<file path="config.mk">
export PLATFORM = asap7
export DESIGN_NAME = matrix_output_serializer
export DESIGN_NICKNAME = d
export VERILOG_FILES = /design/src/rtl/matrix_output_serializer.sv
export SDC_FILE = /design/constraint.sdc
export NUM_CORES = 1
export LEC_CHECK = 0
export BUFFER_PORTS_ARGS = -buffer_cell BUFx2_ASAP7_75t_R
export CORE_ASPECT_RATIO = 1.1
export CORE_MARGIN = 1
export CORE_UTILIZATION = 48
export CORNER = BC
export DETAILED_ROUTE_END_ITERATION = 8
export GPL_TIMING_DRIVEN = 1
export PLACE_DENSITY = 0.71
export SLEW_MARGIN = 20
export SYNTH_ARGS = -nofsm -noshare
export SYNTH_HDL_FRONTEND = slang
export SYNTH_SLANG_ARGS = --single-unit
</file>
<file path="constraint.sdc">
# times in ps, capacitances in fF
create_clock -name clk -period 425 [get_ports clk]
set_input_delay 85 -clock clk [delete_from_list [all_inputs] [get_ports clk]]
set_output_delay 85 -clock clk [all_outputs]
set_load 5 [all_outputs]
</file>
<file path="src/rtl/matrix_output_serializer.sv">
// Output stage of the 3x3 multiplier datapath: snapshots the nine products and
// streams them LS-byte-first onto an 8-bit valid/ready bus, then raises done.
module matrix_output_serializer #(
  parameter int N_ELEM         = 9,
  parameter int ELEM_W         = 18,
  parameter int BYTES_PER_ELEM = 3
) (
  input  logic                     clk,
  input  logic                     rst,
  input  logic                     start,
  input  logic [N_ELEM*ELEM_W-1:0] c_flat,
  input  logic                     out_ready,
  output logic [7:0]               out_data,
  output logic                     out_valid,
  output logic                     done
);

  localparam int ELEM_IW = (N_ELEM > 1) ? $clog2(N_ELEM) : 1;
  localparam int BYTE_IW = (BYTES_PER_ELEM > 1) ? $clog2(BYTES_PER_ELEM) : 1;
  localparam int PAD_W   = 8 * BYTES_PER_ELEM;

  typedef enum logic [1:0] {
    ST_IDLE,
    ST_SEND,
    ST_DONE
  } state_t;

  state_t                     state_q, state_d;
  logic [N_ELEM*ELEM_W-1:0]   shadow_q, shadow_d;
  logic [ELEM_IW-1:0]         elem_idx_q, elem_idx_d;
  logic [BYTE_IW-1:0]         byte_idx_q, byte_idx_d;
  logic [7:0]                 out_data_q, out_data_d;
  logic                       out_valid_q, out_valid_d;
  logic                       done_q, done_d;
  logic                       last_byte;

  // Bits of the padded element above ELEM_W read back as zero.
  function automatic logic [7:0] pick_byte(input logic [N_ELEM*ELEM_W-1:0] src,
                                           input logic [ELEM_IW-1:0]       e,
                                           input logic [BYTE_IW-1:0]       b);
    logic [PAD_W-1:0] pad;
    pad                = '0;
    pad[ELEM_W-1:0]    = src[e*ELEM_W +: ELEM_W];
    return pad[b*8 +: 8];
  endfunction

  assign last_byte = (elem_idx_q == ELEM_IW'(N_ELEM - 1)) &&
                     (byte_idx_q == BYTE_IW'(BYTES_PER_ELEM - 1));

  always_comb begin
    state_d     = state_q;
    shadow_d    = shadow_q;
    elem_idx_d  = elem_idx_q;
    byte_idx_d  = byte_idx_q;
    out_data_d  = out_data_q;
    out_valid_d = out_valid_q;
    done_d      = done_q;

    case (state_q)
      ST_IDLE: begin
        out_valid_d = 1'b0;
        out_data_d  = 8'h00;
        done_d      = 1'b0;
        if (start) begin
          state_d     = ST_SEND;
          shadow_d    = c_flat;
          elem_idx_d  = '0;
          byte_idx_d  = '0;
          out_valid_d = 1'b1;
          out_data_d  = pick_byte(c_flat, '0, '0);
        end
      end

      ST_SEND: begin
        // out_valid is always high here, so out_ready alone marks a transfer.
        if (out_ready) begin
          if (last_byte) begin
            state_d     = ST_DONE;
            elem_idx_d  = '0;
            byte_idx_d  = '0;
            out_valid_d = 1'b0;
            out_data_d  = 8'h00;
            done_d      = 1'b1;
          end else begin
            if (byte_idx_q == BYTE_IW'(BYTES_PER_ELEM - 1)) begin
              byte_idx_d = '0;
              elem_idx_d = elem_idx_q + 1'b1;
            end else begin
              byte_idx_d = byte_idx_q + 1'b1;
            end
            out_data_d = pick_byte(shadow_q, elem_idx_d, byte_idx_d);
          end
        end
      end

      ST_DONE: begin
        out_valid_d = 1'b0;
        out_data_d  = 8'h00;
        done_d      = 1'b1;
        if (!start) begin
          state_d = ST_IDLE;
          done_d  = 1'b0;
        end
      end

      default: begin
        state_d     = ST_IDLE;
        out_valid_d = 1'b0;
        out_data_d  = 8'h00;
        done_d      = 1'b0;
      end
    endcase
  end

  always_ff @(posedge clk) begin
    if (rst) begin
      state_q     <= ST_IDLE;
      shadow_q    <= '0;
      elem_idx_q  <= '0;
      byte_idx_q  <= '0;
      out_data_q  <= 8'h00;
      out_valid_q <= 1'b0;
      done_q      <= 1'b0;
    end else begin
      state_q     <= state_d;
      shadow_q    <= shadow_d;
      elem_idx_q  <= elem_idx_d;
      byte_idx_q  <= byte_idx_d;
      out_data_q  <= out_data_d;
      out_valid_q <= out_valid_d;
      done_q      <= done_d;
    end
  end

  assign out_data  = out_data_q;
  assign out_valid = out_valid_q;
  assign done      = done_q;

endmodule

</file>
==> results.json, run 1 <==
{
  "crit_path_max_fanout": 39,
  "stdcell_count": 1254,
  "status": "complete, no violations",
  "grt_first_pass_wirelength_um": 4920,
  "startpoint_type": "flip-flop",
  "drtAntennaViolNets": 0,
  "post_cts_resized": 0,
  "critPathKind": "reg -> reg",
  "setup_viol": 0,
  "hp-class": "in -> reg",
  "die_area_um2": 355,
  "finalWeightedCongestion": 0.592,
  "postSynthAreaPerCell_um2": 0.136,
  "overflow": 0,
  "final_max_slew_viol_count": 0,
  "fin_ws_ps": 81.1,
  "viasPerCell": 8.06,
  "hold_viol_final": 0,
  "syn_nets": 1164,
  "clock_latency_ps": 66,
  "relSlewSlack": 0.507,
  "cts_tree": "done",
  "synthFlopType": "DFFHQNx1",
  "layout-drive-gt1-share": 0.496,
  "cts_setup_buffers": 0,
  "utilization": 0.549,
  "rsz0062_at_grt": "no",
  "grt_max_degree": 89,
  "yosysSeqAreaShare": 0.386,
  "die_h_um": 19.7,
  "m4_wirelength_um": 289,
  "hold_buffers": 0,
  "antennaDiodeCount": 0,
  "reg2reg_depth": 8,
  "ys_warn_count": 1,
  "power_mw": 1.74,
  "preCtsSetupSlack_ps": 79.4,
  "initial_utilization": 0.485,
  "first_pass_iters": 4,
  "reg2reg_slack_ps": 81,
  "row_count": 65,
  "dp_hpwl_um": 2390,
  "drt_iter0_drc": 398,
  "port_buffers": 175,
  "worstHoldEndpoint": "shadow_q[73]",
  "wl_per_cell_um": 2.60,
  "cp.required_ps": 488,
  "nets": 1277,
  "die_x_um": 18.1,
  "leakage_nw": 94.5,
  "clockBufferDepth": 2,
  "vias": 10101,
  "io_pins": 176,
  "finalCriticalPeriod_ps": 344,
  "maxCapViolations": 0,
  "cts_sinks": 180,
  "core_region_area_um2": 281,
  "power.density_nw_per_um2": 11300,
  "ys_ff_latch": 180,
  "timing.fmax_mhz": 2910,
  "drcViolationCount": 0,
  "m3_length_um": 1470,
  "tns_ps": 0,
  "ir_worst_vdd_mv": 3.97,
  "syn_area_um2": 136,
  "grt_pass1_vias": 9026,
  "r2r_start": "byte_idx_q[1]",
  "numPlacedInstances": 1222,
  "min_period_over_period": 0.809,
  "ys_types": 38,
  "hold_depth": 2,
  "synthArstFlopShare": 0,
  "numCtsBuffers": 17,
  "area_growth_pct": 13.3,
  "worstPathArrival_ps": 407,
  "min_from": "c_flat[73]",
  "worst_r2r_endpoint": "out_data[2]",
  "grt_use_total": 0.110,
  "cp-end-kind": "flip-flop",
  "clk_pin_slew_ps": 17,
  "fin_skew_ps": 4.96,
  "cts_root_buffer": "BUFx4",
  "htree_levels": 4,
  "worst_slew_pin_slew_ps": 158,
  "synth_cells": 998,
  "wirelength_m2_um": 1370,
  "wirelength_um": 3260
}
==> metrics by stage <==
| step | instance area [um^2] | hold WS, ps |
|---|---|---|
| 6_report | 154 | 37.0 |
| 5_1_grt | 154 | 34.8 |
| 4_1_cts | 154 | 34.1 |
| 3_5_place_dp | 147 | 40.3 |
| 3_3_place_gp | 147 | 40.7 |
| 2_1_floorplan | 136 | 39.1 |
==> critical path, cell delays in order (launching register included) <==
cell and delay, ps:
DFFHQNx1 35, BUFx3 23, INVx1 39, AND3x4 43
NOR2x2 64, OA211x2 62, OA211x2 23, OR3x1 21
OA21x2 17
==> cell usage in the layout, fill, tap and decap left out, types with 3 or more instances in the layout <==
| master | instances |
|---|---|
| AOI211x1 | 37 |
| OR4x1 | 4 |
| INVx8 | 3 |
| BUFx3 | 10 |
| OAI21x1 | 25 |
| INVx1 | 43 |
| NOR2x1 | 11 |
| OA21x2 | 46 |
| OA22x2 | 12 |
| AND3x1 | 8 |
| AND2x2 | 16 |
| BUFx2 | 175 |
| AOI21x1 | 14 |
| BUFx6f | 4 |
| DFFHQNx1 | 180 |
| BUFx24 | 3 |
| BUFx10 | 16 |
| XNOR2x2 | 4 |
| AO32x1 | 3 |
| AO221x1 | 14 |
| CKINVDCx6p67 | 5 |
| OR2x2 | 35 |
| AO21x1 | 25 |
| NAND2x1 | 172 |
| OA211x2 | 204 |
| OA222x2 | 5 |
| OAI22x1 | 4 |
| OR3x1 | 19 |
| AND4x1 | 5 |
==> how the worst max path moves through the flow <==
stage	startpoint	slack, ps	cells after the start	to
3_3_place_gp	byte_idx_q[1]	84	9	out_data[1]
3_5_place_dp	byte_idx_q[1]	79	9	out_data[1]
5_1_grt	byte_idx_q[1]	71	8	out_data[2]
2_1_floorplan	byte_idx_q[0]	184	9	out_data[0]
6_report	byte_idx_q[1]	81	8	out_data[2]
4_1_cts	byte_idx_q[1]	81	9	out_data[1]
==> cell type report <==
class	count	area [um^2]
inverters	47	2.16
clock inverters	13	3.03
clock buffers	19	4.24
multi-input cells	675	73.7
fillers	1462	126
flip-flops and latches	180	52.5
well taps	130	3.79
repair buffers	190	14.7
==> per-layer routing <==
| metal | GRT usage | up-vias | part of all wire |
|---|---|---|---|
| M5 | 0.0326 | 0 | 0.039 |
| M6 | 0 | 0 | 0 |
| M3 | 0.196 | 649 | 0.45 |
| M2 | 0.282 | 5474 | 0.42 |
| M4 | 0.0305 | 128 | 0.089 |
| M7 | 0 | - | 0 |
| M1 | - | 3850 | - |
==> cell families (layout without fill, tap and decap cells) <==
kind of cell / count (synthesis) / after routing / share of synthesized area
buffers and inverters: 143 / 269 / 0.0726
XOR/XNOR: 4 / 4 / 0.00472
AND/OR/NAND/NOR: 274 / 274 / 0.180
flip-flops: 180 / 180 / 0.386
AO/OA/AOI/OAI: 397 / 397 / 0.357
==> cell usage after synthesis, drive strengths merged, types with 14 or more instances <==
cell,count,area [um^2]
AO221,14,2.04
INV,47,2.14
AOI211,37,6.47
AO21,27,2.39
OAI21,25,2.92
BUF,96,7.73
AND2,16,1.40
DFFHQN,180,52.5
OR3,20,1.75
AOI21,14,1.63
OA21,46,4.69
NAND2,172,15.0
OA211,204,23.8
OR2,35,3.06
==> registers in the layout, summed over array words and instances, names as in the netlist <==
name        count
byte_idx_q      2
shadow_q      162
elem_idx_q      4
state_q         2
done            1
out_data        8
out_valid       1
==> power by group <==
group / internal [mW] / leakage (nW) / switching [mW]
clock: 0.319 / 5.61 / 0.303
sequential: 0.713 / 29.0 / 0.0527
combinational: 0.192 / 59.9 / 0.157
total: 1.22 / 94.5 / 0.512
No activity file was read; power rests on OpenSTA's default activity.
==> run 2: changes to the inputs <==
clock period = 340 ps   (was 425 ps; I/O delays follow)
==> run 2 against run 1 <==
Combinational power rose by 27%. Maximum frequency rose by 10%. Count of clock-buffer cells in the layout did not move. Cell count rose by 0.64%. Non-clock buffer count rose by 8. Via count rose by 1.4%. Critical path type unchanged. Critical endpoint is now out_data[5]. Largest power group unchanged.
==> results.json, run 2 (synthesis gave the netlist of run 1 again) <==
{
  "status": "complete, no violations",
  "die_area_um2": 355,
  "cts_setup_buffers": 0,
  "hold_buffers": 0,
  "numPlacedInstances": 1230,
  "hold_depth": 2,
  "area_growth_pct": 13.4,
  "worst_r2r_endpoint": "out_data[5]",
  "multi_input_area_um2": 73.7,
  "max_stage_delay_ps": 64,
  "finalCriticalPeriod_ps": 312,
  "reg2reg_depth": 9,
  "critical_path.cell_chain": "INVx4 -> AND3x4 -> NOR2x2 -> BUFx6f -> AOI211x1 -> OAI21x1 -> OA211x2 -> OR3x1 -> AOI21x1",
  "dp_hpwl_um": 2410,
  "grt_max_degree": 65,
  "worstHoldEndpoint": "shadow_q[39]",
  "io_pins": 176,
  "hp-class": "in -> reg",
  "critPathKind": "reg -> reg",
  "maxCapViolations": 0,
  "vias": 10242,
  "min_period_over_period": 0.917,
  "leakage_nw": 95.2,
  "setup_viol": 0,
  "htree_levels": 4,
  "cp.depth": 9,
  "final_max_slew_viol_count": 0,
  "crit_buf_inv": 2,
  "preCtsSetupSlack_ps": 36.9,
  "power_mw": 2.10,
  "fin_ws_ps": 28.1,
  "overflow": 0,
  "grt_first_pass_wirelength_um": 4910,
  "top_usage_layer": "M2",
  "grt_util_m3": 0.199,
  "cts_root_buffer": "BUFx4",
  "crit_path_max_fanout": 39,
  "grt_pass1_vias": 9077,
  "cts_tree": "done",
  "post_cts_resized": 0,
  "drtAntennaViolNets": 0,
  "clk_pin_slew_ps": 18,
  "seqCellArea_um2": 52.5,
  "initial_utilization": 0.485,
  "fin_skew_ps": 4.56,
  "first_pass_iters": 5,
  "fin_area_um2": 154,
  "stdcell_count": 1262,
  "clockBufferDepth": 2,
  "critPathTopFamily": "simple AND/OR/NAND/NOR gates",
  "grtUsagem4": 0.0284,
  "row_count": 65,
  "wirelength_um": 3280,
  "fill_cells": 1501,
  "cp.required_ps": 393,
  "timing.fmax_mhz": 3210,
  "grt_use_total": 0.110,
  "wl_per_cell_um": 2.60,
  "min_from": "c_flat[39]",
  "relSlewSlack": 0.590,
  "final_common_cell": "OA211x2",
  "core_region_area_um2": 281,
  "largest_register": "shadow_q",
  "port_buffers": 175,
  "startpoint_type": "flip-flop",
  "drt_iter0_drc": 320,
  "layout-drive-gt1-share": 0.499,
  "worstPathArrival_ps": 365,
  "clock_latency_ps": 65,
  "nets": 1285,
  "die_h_um": 19.7,
  "viasPerCell": 8.12,
  "antennaDiodeCount": 0,
  "cp-end-kind": "flip-flop",
  "power.density_nw_per_um2": 13600,
  "ir_worst_vdd_mv": 5.67,
  "largest_reg_flops": 162,
  "numCtsBuffers": 17,
  "tns_ps": 0,
  "globalRoutem2Util": 0.281,
  "drcViolationCount": 0,
  "cts_sinks": 180,
  "reg2reg_slack_ps": 28,
  "finalWeightedCongestion": 0.596,
  "worst_slew_pin_slew_ps": 131,
  "dpl_cell_area_um2": 148,
  "r2r_start": "elem_idx_q[0]",
  "rsz0062_at_grt": "no",
  "utilization": 0.550,
  "hold_slack_ps": 20.7,
  "final_cell_mix": "204 x OA211x2, 180 x DFFHQNx1, 175 x BUFx2",
  "crit_slowest_cell": "DFFHQNx1",
  "die_x_um": 18.1,
  "hold_viol_final": 0
}
-- run 2: final cells by class --
cell class,instances,share of cell area
Tap cell,130,0.0246
Inverter,47,0.0140
Multi-Input combinational cell,675,0.478
Sequential cell,180,0.340
Timing Repair Buffer,198,0.103
Clock inverter,13,0.0168
Clock buffer,19,0.0241
-- run 2: power breakdown --
group / internal (mW) / total (mW) / switching (mW)
logic: 0.242 / 0.443 / 0.201
clock network: 0.342 / 0.706 / 0.364
registers: 0.892 / 0.955 / 0.0638
total: 1.48 / 2.10 / 0.629
-- run 2: metal layers --
metal / vias up / part of all wire / wire length (um)
M1: 3866 / - / -
M2: 5597 / 0.43 / 1400
M3: 651 / 0.45 / 1470
M4: 128 / 0.084 / 277
M5: 0 / 0.040 / 132
M6: 0 / 0 / 0
M7: - / 0 / 0
-- run 2: worst max-delay path by stage --
stage / slack, ps / start / endpoint
final: 28 / elem_idx_q[0] / out_data[5]
after global routing: 23 / elem_idx_q[0] / out_data[7]
after CTS: 37 / elem_idx_q[0] / out_data[5]
after detailed placement: 37 / elem_idx_q[0] / out_data[5]
after global placement: 42 / elem_idx_q[0] / out_data[1]
after floorplan: 99 / byte_idx_q[0] / out_data[0]
